==> src/rtl/uart_tx_framer_if.sv <==
// Parallel-side bundle of the UART transmit framer: word handshake,
// frame options, break request and the status/serial outputs.
interface uart_tx_framer_if #(
    parameter int DATA_WIDTH = 8
);
    logic                  data_valid_txf;
    logic [DATA_WIDTH-1:0] p_data_txf;
    logic                  par_en_txf;
    logic                  par_typ_txf;
    logic                  break_txf;
    logic                  data_ack_txf;
    logic                  busy_txf;
    logic                  tx_out_txf;

    modport master (
        output data_valid_txf,
        output p_data_txf,
        output par_en_txf,
        output par_typ_txf,
        output break_txf,
        input  data_ack_txf,
        input  busy_txf,
        input  tx_out_txf
    );

    modport slave (
        input  data_valid_txf,
        input  p_data_txf,
        input  par_en_txf,
        input  par_typ_txf,
        input  break_txf,
        output data_ack_txf,
        output busy_txf,
        output tx_out_txf
    );
endinterface

==> src/rtl/uart_tx_framer.sv <==
// UART transmit framer: start bit, DATA_WIDTH data bits LSB first, optional
// parity, STOP_BITS stop bits. Runs on the baud clock, one bit per clock.
// The serial pin is driven straight from a flop.
//
// state  | meaning
// IDLE   | line high, waiting for a word or a break request
// BREAK  | line held low while break_txf is high
// START  | start bit (low), one clock
// DATA   | data bits, LSB first, cnt_q counts remaining bits down to 0
// PARITY | latched parity bit, one clock
// STOP   | stop bits (high), cnt_q counts remaining stop bits down to 0
module uart_tx_framer #(
    parameter int DATA_WIDTH = 8,
    parameter int STOP_BITS  = 1
) (
    input  logic              clk_txf,
    input  logic              rst_txf,
    uart_tx_framer_if.slave   txf
);

    localparam int CNT_W = $clog2(DATA_WIDTH + 1);

    typedef enum logic [2:0] {
        ST_IDLE,
        ST_BREAK,
        ST_START,
        ST_DATA,
        ST_PARITY,
        ST_STOP
    } state_t;

    state_t                state_q, state_d;
    logic [DATA_WIDTH-1:0] shreg_q, shreg_d;
    logic [CNT_W-1:0]      cnt_q, cnt_d;
    logic                  par_en_q, par_en_d;
    logic                  par_bit_q, par_bit_d;
    logic                  tx_q, tx_d;
    logic                  ack_q, ack_d;
    logic                  accept;

    // State, shift register, counter and registered line driver.
    always_ff @(posedge clk_txf or posedge rst_txf) begin
        if (rst_txf) begin
            state_q   <= ST_IDLE;
            shreg_q   <= '0;
            cnt_q     <= '0;
            par_en_q  <= 1'b0;
            par_bit_q <= 1'b0;
            tx_q      <= 1'b1;
            ack_q     <= 1'b0;
        end else begin
            state_q   <= state_d;
            shreg_q   <= shreg_d;
            cnt_q     <= cnt_d;
            par_en_q  <= par_en_d;
            par_bit_q <= par_bit_d;
            tx_q      <= tx_d;
            ack_q     <= ack_d;
        end
    end

    // Next-state logic; tx_d is the bit of the state being entered.
    always_comb begin
        state_d   = state_q;
        shreg_d   = shreg_q;
        cnt_d     = cnt_q;
        par_en_d  = par_en_q;
        par_bit_d = par_bit_q;
        tx_d      = tx_q;
        ack_d     = 1'b0;

        // A word may be taken from IDLE or in the final stop cycle, which
        // gives back-to-back frames with no idle gap. Break wins over data.
        accept = txf.data_valid_txf && !txf.break_txf &&
                 ((state_q == ST_IDLE) || ((state_q == ST_STOP) && (cnt_q == '0)));

        case (state_q)
            ST_IDLE: begin
                if (txf.break_txf) begin
                    state_d = ST_BREAK;
                    tx_d    = 1'b0;
                end else begin
                    tx_d    = 1'b1;
                end
            end
            ST_BREAK: begin
                if (!txf.break_txf) begin
                    state_d = ST_IDLE;
                    tx_d    = 1'b1;
                end else begin
                    tx_d    = 1'b0;
                end
            end
            ST_START: begin
                state_d = ST_DATA;
                tx_d    = shreg_q[0];
                shreg_d = shreg_q >> 1;
                cnt_d   = CNT_W'(DATA_WIDTH - 1);
            end
            ST_DATA: begin
                if (cnt_q == '0) begin
                    if (par_en_q) begin
                        state_d = ST_PARITY;
                        tx_d    = par_bit_q;
                    end else begin
                        state_d = ST_STOP;
                        tx_d    = 1'b1;
                        cnt_d   = CNT_W'(STOP_BITS - 1);
                    end
                end else begin
                    tx_d    = shreg_q[0];
                    shreg_d = shreg_q >> 1;
                    cnt_d   = cnt_q - 1'b1;
                end
            end
            ST_PARITY: begin
                state_d = ST_STOP;
                tx_d    = 1'b1;
                cnt_d   = CNT_W'(STOP_BITS - 1);
            end
            ST_STOP: begin
                if (cnt_q == '0) begin
                    if (txf.break_txf) begin
                        state_d = ST_BREAK;
                        tx_d    = 1'b0;
                    end else begin
                        state_d = ST_IDLE;
                        tx_d    = 1'b1;
                    end
                end else begin
                    tx_d  = 1'b1;
                    cnt_d = cnt_q - 1'b1;
                end
            end
            default: begin
                state_d = ST_IDLE;
                tx_d    = 1'b1;
            end
        endcase

        // Accepting a word overrides the IDLE/STOP decisions above.
        if (accept) begin
            state_d   = ST_START;
            shreg_d   = txf.p_data_txf;
            par_en_d  = txf.par_en_txf;
            par_bit_d = txf.par_typ_txf ? ~^txf.p_data_txf : ^txf.p_data_txf;
            tx_d      = 1'b0;
            ack_d     = 1'b1;
        end
    end

    assign txf.tx_out_txf   = tx_q;
    assign txf.data_ack_txf = ack_q;
    assign txf.busy_txf     = (state_q != ST_IDLE) && (state_q != ST_BREAK);

endmodule

==> src/flat_wrapper.sv <==
// flat-port wrapper written by rule: the top's interface ports become plain ports
module uart_tx_framer_flat 
#(
    parameter int DATA_WIDTH = 8,
    parameter int STOP_BITS  = 1
)
  (clk_txf, rst_txf, txf_data_valid_txf, txf_p_data_txf, txf_par_en_txf, txf_par_typ_txf, txf_break_txf, txf_data_ack_txf, txf_busy_txf, txf_tx_out_txf);
  uart_tx_framer_if #(.DATA_WIDTH(DATA_WIDTH)) txf_i ();
  input  logic clk_txf;
  input  logic rst_txf;
  input wire logic [$bits(txf_i.data_valid_txf)-1:0] txf_data_valid_txf;
  input wire logic [$bits(txf_i.p_data_txf)-1:0] txf_p_data_txf;
  input wire logic [$bits(txf_i.par_en_txf)-1:0] txf_par_en_txf;
  input wire logic [$bits(txf_i.par_typ_txf)-1:0] txf_par_typ_txf;
  input wire logic [$bits(txf_i.break_txf)-1:0] txf_break_txf;
  output wire logic [$bits(txf_i.data_ack_txf)-1:0] txf_data_ack_txf;
  output wire logic [$bits(txf_i.busy_txf)-1:0] txf_busy_txf;
  output wire logic [$bits(txf_i.tx_out_txf)-1:0] txf_tx_out_txf;
  assign txf_i.data_valid_txf = txf_data_valid_txf;
  assign txf_i.p_data_txf = txf_p_data_txf;
  assign txf_i.par_en_txf = txf_par_en_txf;
  assign txf_i.par_typ_txf = txf_par_typ_txf;
  assign txf_i.break_txf = txf_break_txf;
  assign txf_data_ack_txf = txf_i.data_ack_txf;
  assign txf_busy_txf = txf_i.busy_txf;
  assign txf_tx_out_txf = txf_i.tx_out_txf;
  uart_tx_framer #(.DATA_WIDTH(DATA_WIDTH), .STOP_BITS(STOP_BITS)) u_core (.clk_txf(clk_txf), .rst_txf(rst_txf), .txf(txf_i));
endmodule
==> config.mk <==
export PLATFORM = ihp-sg13g2
export DESIGN_NAME = uart_tx_framer_flat
export DESIGN_NICKNAME = d
export VERILOG_FILES = /design/src/rtl/uart_tx_framer_if.sv /design/src/rtl/uart_tx_framer.sv /design/src/flat_wrapper.sv
export SDC_FILE = /design/constraint.sdc
export NUM_CORES = 1
export LEC_CHECK = 0
export BUFFER_PORTS_ARGS = -buffer_cell sg13g2_buf_2
export CORE_AREA = 22 22 85 88
export CTS_CLUSTER_SIZE = 6
export DETAILED_ROUTE_END_ITERATION = 10
export DIE_AREA = 0 0 107 110
export PLACE_DENSITY_LB_ADDON = 0.15
export SYNTH_ARGS = -nofsm -noshare
export SYNTH_HDL_FRONTEND = slang
export SYNTH_SLANG_ARGS = --single-unit
==> constraint.sdc <==
create_clock -name clk_txf -period 1.5 [get_ports clk_txf]
set_clock_uncertainty 0.1 [all_clocks]
set_input_delay 0.15 -clock clk_txf [delete_from_list [all_inputs] [get_ports clk_txf]]
set_output_delay 0.15 -clock clk_txf [all_outputs]
set_load 0.1 [all_outputs]
==> flow_metrics.py, run 1 <==
metrics = {
    "logic_synthesis": {
        "yosys_register_bits": 19,
        "ys_seq_area_frac": 0.452,
        "syn_inst": 115,
        "ys.warnings.count": 1,
        "synthTopCellsByArea": "dfrbpq_1 (45%), mux2_1 (11%), xnor2_1 (4.9%), buf_8 (4.6%), a21oi_1 (4.4%)",
        "syn_nets": 129,
        "ys.flop_type": "dfrbpq_1",
        "synth_cell_type_count": 26,
        "syn_avg_cell_area_sq_um": 17.9,
        "synth_area_sq_um": 2060,
        "synth.largest_area_cell": "dfrbpq_1",
        "synth_top_area_frac": 0.452,
    },
    "global_route": {
        "antenna_found_initial": 0,
        "grt_pass1_wl_mm": 5.34,
        "grt_max_degree": 9,
        "grt_pass1_vias": 921,
        "overflow": 0,
        "track_usage": 0.0420,
    },
    "floorplan": {
        "core_area_sq_um": 4040,
        "die_area_sq_um": 11800,
        "pin_count": 17,
        "rows": 17,
        "start_util": 0.510,
        "taps": 0,
        "die_w_um": 107,
        "die_h_um": 110,
    },
    "sta": {
        "max_slew.worst_pin.slew_ps": 216,
        "fmax_mhz": 746,
        "report.final.setup_viol": 0,
        "hold_viol_final": 0,
        "finalSetupTns_ps": 0,
        "rsz0062_at_grt": "false",
        "period_minus_slack_ps": 1340,
        "timing.hold.ws_ps": 64.6,
        "drv_fanout": 0,
        "finalMaxSlewViolations": 0,
        "maxSlewHeadroom": 0.914,
        "fin_crit_sh": 0.893,
    },
    "clocking": {
        "clock_path_buffers": 2,
        "clk_latency_ps": 190,
        "cts_resized": 0,
        "clkSlewWorstSetupHoldPaths_ps": 60,
        "htree_levels": 2,
        "holdBufCountCts": 0,
        "cts.sinks": 19,
        "root_buffer": "buf_2",
        "postCtsSetupBuffers": 0,
        "cts_tree": "built",
        "numCtsBuffers": 5,
    },
    "detailed_routing": {
        "wl_mm": 3.28,
        "drcViolationCount": 0,
        "wl_metal4_um": 78,
        "routed_via_density": 6.16,
        "vias": 868,
        "metal2_length_mm": 1.69,
        "firstDrtPassIters": 4,
        "routedWlPerCell_um": 23.2,
        "wl_metal3_mm": 1.51,
        "first_iter_violations": 96,
        "ant_nets": 0,
    },
    "setup_path": {
        "cp_top_family": "simple AND/OR/NAND/NOR gates",
        "worstPathRequired_ps": 1460,
        "path_cells": "nor4_2, buf_1, nand2b_1, nand3_1, buf_2, buf_1, o21ai_1",
        "path_common_cell": "buf_1",
        "cp-end-kind": "register",
        "critPathMaxStageDelay_ps": 220,
        "crit_fanout": 8,
        "start_kind": "register",
        "worstPathArrival_ps": 1300,
        "critPathSlowestCell": "dfrbpq_1",
        "cp_num_buf_inv": 3,
        "worstSetupPathType": "register to register",
    },
    "place": {
        "place_congestion": 0.503,
        "dp_hpwl_mm": 2.61,
        "io_buffer_count": 16,
    },
    "layout": {
        "n_antenna_cell": 0,
        "drive_gt1_frac": 0.220,
        "area_delta_synth_final_pct": 7.83,
        "nFillCells": 234,
        "nets": 156,
    },
    "worst_hold_path": {
        "hp-class": "input port to register",
    },
    "power": {
        "power_mw": 2.10,
        "p_leak_nw": 124,
        "p_per_area_nw_per_um2": 946,
        "ir_drop_v": 0.00863,
    },
    "outcome": {
        "status": "completed",
    },
    "job": {
        "max-cap-violations": 0,
    },
}
cells in the mapped netlist, types with 2 or more instances:
| master | instances |
|---|---|
| a21o_1 | 4 |
| nand2_1 | 5 |
| xnor2_1 | 7 |
| and2_1 | 3 |
| buf_8 | 4 |
| dfrbpq_1 | 19 |
| a221oi_1 | 3 |
| a21oi_1 | 10 |
| nand3_1 | 2 |
| mux2_2 | 4 |
| mux2_1 | 12 |
| inv_1 | 11 |
| nand2b_1 | 5 |
| nor2_1 | 5 |
| o21ai_1 | 10 |
routing by layer:
layer   up-vias  part of all wire  global-route usage
Metal5        -                 0                   0
Metal4        0             0.024                   0
Metal3       18              0.46              0.0701
Metal2      391              0.52               0.101
Metal1      459                 -                   -
logic make-up after synthesis:
group,count (synthesis),synth area share
xor+xnor,8,0.0563
simple gates,27,0.124
flops,19,0.452
mux,16,0.144
compound gates,28,0.141
buf+inv,17,0.0827
placed cells by master, fill, tap and decap left out:
cell	count
nand3_1	2
a221oi_1	3
nand3b_1	1
dfrbpq_1	19
and2_1	3
nor3_1	1
nand2b_1	5
mux2_2	4
nand2_1	5
nand2b_2	1
nor2b_1	1
a21o_1	4
a21oi_2	1
a21oi_1	10
buf_2	23
o21ai_1	10
mux2_1	12
nor4_2	1
nor2_1	5
buf_1	8
inv_1	12
or4_2	1
xor2_1	1
or2_1	1
xnor2_1	7
state kept, by name, indices dropped and copies added (netlist names):
register                 cells
u_core.par_bit_q             1
u_core.par_en_q              1
u_core.txf.data_ack_txf      1
u_core.state_q               3
u_core.shreg_q               8
u_core.cnt_q                 4
u_core.txf.tx_out_txf        1
final timing paths:
kind                                 startpoint  slack, ps  cells after the start                 endpoint
max in group asynchronous               rst_txf        830                      3  u_core.txf.data_ack_txf
worst min-delay path             txf_par_en_txf         60                      2          u_core.par_en_q
worst max register to register  u_core.cnt_q[0]        160                      7        u_core.shreg_q[7]
worst min register to register  u_core.cnt_q[3]        190                      1          u_core.cnt_q[3]
min in group asynchronous               rst_txf        180                      2        u_core.shreg_q[7]
worst max-delay path            u_core.cnt_q[0]        160                      7        u_core.shreg_q[7]
power by group:
| part | total [mW] | switching, mW | internal, mW |
|---|---|---|---|
| clock | 0.175 | 0.107 | 0.0683 |
| combinational | 0.874 | 0.471 | 0.403 |
| sequential | 1.05 | 0.0989 | 0.955 |
| total | 2.10 | 0.677 | 1.43 |
metrics by stage:
step / instances / setup WS (ps) / utilization / cell area [sq um]
global placement: 135 / 200 / 0.537 / 2170
detailed placement: 135 / 197 / 0.537 / 2170
global route: 141 / 55.5 / 0.550 / 2220
floorplan: 115 / 260 / - / 2060
CTS: 141 / 163 / 0.550 / 2220
finish: 141 / 160 / 0.550 / 2220
cell type report:
cell class / count / area [sq um] / share of cell area
Inverter: 11 / 59.9 / 0.0269
Clock buffer: 5 / 45.4 / 0.0204
Multi-Input combinational cell: 79 / 960 / 0.432
Clock inverter: 1 / 5.44 / 0.00245
Sequential cell: 19 / 931 / 0.419
Timing Repair Buffer: 26 / 221 / 0.0996
(Power assumes the default switching activity.)
==> run 2, diff against run 1 <==
CTS_BUF_LIST = sg13g2_buf_16   (was not set)
GPL_TIMING_DRIVEN = 0   (was not set)
==> flow_metrics.py, run 2 (synthesis results as in run 1) <==
metrics = {
    "clocking": {
        "clk_latency_ps": 130,
        "numCtsBuffers": 5,
        "root_buffer": "buf_16",
        "holdBufCountCts": 0,
        "htree_levels": 2,
        "clkSlewWorstSetupHoldPaths_ps": 20,
        "cts_tree": "built",
        "cts.sinks": 19,
        "clock_path_buffers": 2,
    },
    "detailed_routing": {
        "first_iter_violations": 21,
        "drcViolationCount": 0,
        "firstDrtPassIters": 4,
        "routed_via_density": 6.02,
        "wl_mm": 3.46,
        "ant_nets": 0,
        "routedWlPerCell_um": 23.5,
        "vias": 885,
    },
    "setup_path": {
        "crit_fanout": 8,
        "reg2reg_setup_slack_ps": 80,
        "r2r-start": "u_core.cnt_q[0]",
        "cp-end-kind": "register",
        "reg2regPathDepth": 8,
        "worstSetupPathType": "register to register",
        "r2r_end": "u_core.shreg_q[5]",
        "worstPathRequired_ps": 1410,
        "start_kind": "register",
        "worstPathArrival_ps": 1340,
    },
    "worst_hold_path": {
        "hold_path_depth": 2,
        "min-delay-start": "txf_par_en_txf",
        "holdPathEnd": "u_core.par_en_q",
        "hp-class": "input port to register",
    },
    "floorplan": {
        "rows": 17,
        "die_w_um": 107,
        "start_util": 0.510,
        "die_h_um": 110,
        "taps": 0,
        "core_area_sq_um": 4040,
        "pin_count": 17,
        "die_area_sq_um": 11800,
    },
    "layout": {
        "area_delta_synth_final_pct": 22.2,
        "largest_reg_flops": 8,
        "drive_gt1_frac": 0.259,
        "nFillCells": 209,
        "ff_latch_area_sq_um": 931,
        "final_cell_count_no_fill": 147,
        "top_regs": "u_core.shreg_q: 8 flops, u_core.cnt_q: 4 flops, u_core.state_q: 3 flops",
        "final_common_cell": "buf_2",
        "top_register": "u_core.shreg_q",
        "multi_input_area_sq_um": 960,
        "nets": 162,
        "most-common-layout-cells": "buf_2 (21), dfrbpq_1 (19), inv_1 (12), mux2_1 (12)",
        "n_antenna_cell": 0,
    },
    "job": {
        "max-cap-violations": 0,
    },
    "place": {
        "dp_hpwl_mm": 2.73,
        "place_ws_ps": -133,
        "dp.cells": 139,
        "place_congestion": 0.501,
        "io_buffer_count": 16,
    },
    "global_route": {
        "antenna_found_initial": 0,
        "grt_pass1_wl_mm": 5.50,
        "track_usage": 0.0443,
        "grt_max_degree": 9,
        "overflow": 0,
        "grt_pass1_vias": 901,
    },
    "power": {
        "p_leak_nw": 113,
        "p_per_area_nw_per_um2": 1070,
        "ir_drop_v": 0.00794,
        "power_mw": 2.71,
    },
    "sta": {
        "rsz0062_at_grt": "false",
        "report.final.setup_viol": 0,
        "fmax_mhz": 703,
        "fin_crit_sh": 0.948,
        "fin_ws_ps": 77.8,
        "maxSlewHeadroom": 0.908,
        "hold_viol_final": 0,
        "period_minus_slack_ps": 1420,
        "max_slew.worst_pin.slew_ps": 230,
        "drv_fanout": 0,
        "finalMaxSlewViolations": 0,
    },
    "outcome": {
        "status": "completed",
    },
}
## run 2: cell count changes in the layout (fill, tap and decap cells not counted), sizes merged
cell  change
buf       +6
## run 2: layer usage
| layer | global-route usage | routed length (um) | vias up |
|---|---|---|---|
| Metal1 | - | - | 471 |
| Metal2 | 0.108 | 1830 | 398 |
| Metal3 | 0.0726 | 1570 | 16 |
| Metal4 | 0 | 58 | 0 |
| Metal5 | 0 | 0 | - |
## run 2: final cells by class
class                      instances  share of cell area
clock buffer                       5              0.0901
buffer                             6              0.0439
sequential                        19               0.370
multi-input combinational         79               0.381
timing repair buffer              26              0.0893
inverter                          11              0.0238
clock inverter                     1             0.00216
## run 2: worst max-delay path, stage by stage, from the launching register on
cell	delay, ps
dfrbpq_1	200
nor4_2	200
buf_1	120
a21oi_2	60
nand2b_2	140
buf_8	100
buf_2	130
mux2_1	140
mux2_1	110
## run 2: worst max path at each step
stage | depth (start not counted) | slack [ps] | from | end
after detailed placement | 8 | -130 | u_core.cnt_q[0] | u_core.shreg_q[5]
after global routing | 8 | 3 | u_core.cnt_q[0] | u_core.shreg_q[4]
after global placement | 7 | 130 | u_core.cnt_q[0] | u_core.shreg_q[2]
final | 8 | 80 | u_core.cnt_q[0] | u_core.shreg_q[5]
after CTS | 9 | 50 | u_core.state_q[0] | u_core.shreg_q[6]
after floorplan | 7 | 260 | u_core.cnt_q[0] | u_core.shreg_q[3]
## run 2: through the flow
stage | util | TNS [ps] | area, sq um | hold WS, ps
2_1_floorplan | - | 0 | 2060 | 160
3_3_place_gp | 0.546 | 0 | 2210 | 172
3_5_place_dp | 0.560 | -780 | 2260 | 175
4_1_cts | 0.622 | 0 | 2510 | 114
5_1_grt | 0.623 | 0 | 2520 | 115
6_report | 0.623 | 0 | 2520 | 122
## run 2: power by group
part	internal, mW	total [mW]	switching (mW)
clock	0.486	0.653	0.167
combinational	0.501	1.01	0.512
sequential	0.962	1.04	0.0797
total	1.95	2.71	0.758
## run 2: repair_timing
| action | CTS | global route |
|---|---|---|
| setup buffers | 2 | 0 |
| gates resized for setup | 2 | 2 |
| hold endpoints to repair | 0 | 0 |
| pin swaps | 1 | 0 |
| setup endpoints to repair | 7 | 6 |
==> run 3, diff against run 2 <==
PLACE_DENSITY = 0.78   (was not set)
PLACE_DENSITY_LB_ADDON = not set   (was 0.15)
==> flow_metrics.py, run 3 (synthesis results as in run 1) <==
metrics = {
    "outcome": {
        "status": "completed",
    },
    "floorplan": {
        "pin_count": 17,
        "rows": 17,
        "start_util": 0.510,
        "taps": 0,
        "die_h_um": 110,
        "core_area_sq_um": 4040,
        "die_area_sq_um": 11800,
        "die_w_um": 107,
    },
    "detailed_routing": {
        "wl_metal4_um": 101,
        "first_iter_violations": 101,
        "vias": 910,
        "routed_via_density": 6.19,
        "wl_mm": 3.46,
        "drcViolationCount": 0,
        "ant_nets": 0,
        "firstDrtPassIters": 4,
        "routedWlPerCell_um": 23.5,
        "wl_metal3_mm": 1.41,
        "metal2_length_mm": 1.95,
    },
    "clocking": {
        "clk_latency_ps": 130,
        "cts_tree": "built",
        "cts.sinks": 19,
        "clkSlewWorstSetupHoldPaths_ps": 20,
        "root_buffer": "buf_16",
        "htree_levels": 2,
        "numCtsBuffers": 5,
        "clock_path_buffers": 2,
        "holdBufCountCts": 0,
    },
    "layout": {
        "final_common_cell": "buf_2",
        "area_delta_synth_final_pct": 23.0,
        "drive_gt1_frac": 0.272,
        "n_antenna_cell": 0,
        "nets": 162,
        "top_regs": "u_core.shreg_q: 8 flops, u_core.cnt_q: 4 flops, u_core.state_q: 3 flops",
        "final_core_utilization": 0.627,
        "final_cell_count_no_fill": 147,
        "most-common-layout-cells": "buf_2 (20), dfrbpq_1 (19), inv_1 (12), mux2_1 (12)",
        "top_register": "u_core.shreg_q",
        "largest_reg_flops": 8,
        "multi_input_area_sq_um": 963,
        "ff_latch_area_sq_um": 931,
        "nFillCells": 206,
    },
    "global_route": {
        "overflow": 0,
        "track_usage": 0.0448,
        "antenna_found_initial": 0,
        "grt_pass1_wl_mm": 5.65,
        "grt_max_degree": 9,
        "grt_pass1_vias": 933,
    },
    "setup_path": {
        "start_kind": "register",
        "reg2reg_setup_slack_ps": 90,
        "worstSetupPathType": "register to register",
        "crit_fanout": 8,
        "reg2regPathDepth": 8,
        "r2r-start": "u_core.cnt_q[0]",
        "r2r_end": "u_core.shreg_q[5]",
        "worstPathArrival_ps": 1330,
        "worstPathRequired_ps": 1410,
        "cp-end-kind": "register",
    },
    "place": {
        "place_ws_ps": -103,
        "place_congestion": 0.505,
        "dp_hpwl_mm": 2.63,
        "dp.cells": 139,
        "io_buffer_count": 16,
    },
    "power": {
        "ir_drop_v": 0.0160,
        "p_per_area_nw_per_um2": 1080,
        "p_leak_nw": 115,
    },
    "sta": {
        "finalMaxSlewViolations": 0,
        "fmax_mhz": 708,
        "drv_fanout": 0,
        "rsz0062_at_grt": "false",
        "hold_viol_final": 0,
        "fin_crit_sh": 0.942,
        "fin_ws_ps": 87.0,
        "period_minus_slack_ps": 1410,
        "maxSlewHeadroom": 0.908,
        "report.final.setup_viol": 0,
        "max_slew.worst_pin.slew_ps": 230,
    },
    "worst_hold_path": {
        "min-delay-start": "txf_par_en_txf",
        "holdPathEnd": "u_core.par_en_q",
        "hp-class": "input port to register",
        "hold_path_depth": 2,
    },
    "job": {
        "max-cap-violations": 0,
    },
}
-- run 3: worst max path at each step --
stage | from | endpoint | cells past startpoint
finish | u_core.cnt_q[0] | u_core.shreg_q[5] | 8
global route | u_core.cnt_q[0] | u_core.shreg_q[5] | 8
CTS | u_core.state_q[2] | u_core.shreg_q[6] | 9
detailed placement | u_core.cnt_q[0] | u_core.shreg_q[6] | 8
global placement | u_core.cnt_q[0] | u_core.shreg_q[3] | 7
floorplan | u_core.cnt_q[0] | u_core.shreg_q[3] | 7
-- run 3: power by group --
group          internal [mW]  switching (mW)
logic                  0.516           0.519
clock network          0.486           0.168
registers              0.962          0.0836
total                   1.96           0.771
-- run 3: final cells by class --
class                   instances  area share
multi-input cells              79       0.380
flip-flops and latches         19       0.367
repair buffers                 26      0.0938
clock buffers                   5      0.0895
plain buffers                   6      0.0437
inverters                      11      0.0236
clock inverters                 1     0.00215
-- run 3: metrics by stage --
stage	power, mW	cell area [sq um]	TNS [ps]	hold WS [ps]
6_report	2.74	2530	0	128
4_1_cts	2.72	2520	0	121
3_5_place_dp	2.03	2260	-569	181
3_3_place_gp	1.98	2210	0	170
2_1_floorplan	1.83	2060	0	160
5_1_grt	2.86	2530	0	122
-- run 3: timing repair --
| item | 4_1_cts | 5_1_grt |
|---|---|---|
| cloned | 0 | 0 |
| endpoints found under the setup margin | 6 | 6 |
| resized for setup | 2 | 5 |
| setup buffers | 2 | 0 |
| hold endpoints to repair | 0 | 0 |
| pin swaps | 1 | 1 |
-- run 3: critical path: stages, from the launching register on --
cell and delay [ps]:
dfrbpq_1 200, nor4_2 200, buf_2 130, a21oi_2 60, nand2b_2 150, buf_8 100, buf_4 100, mux2_1 130
mux2_1 110
-- run 3: per-layer routing --
layer,up-vias,share of wire,track usage
Metal1,474,-,-
Metal2,415,0.56,0.121
Metal3,21,0.41,0.0643
Metal4,0,0.029,0
Metal5,-,0,0
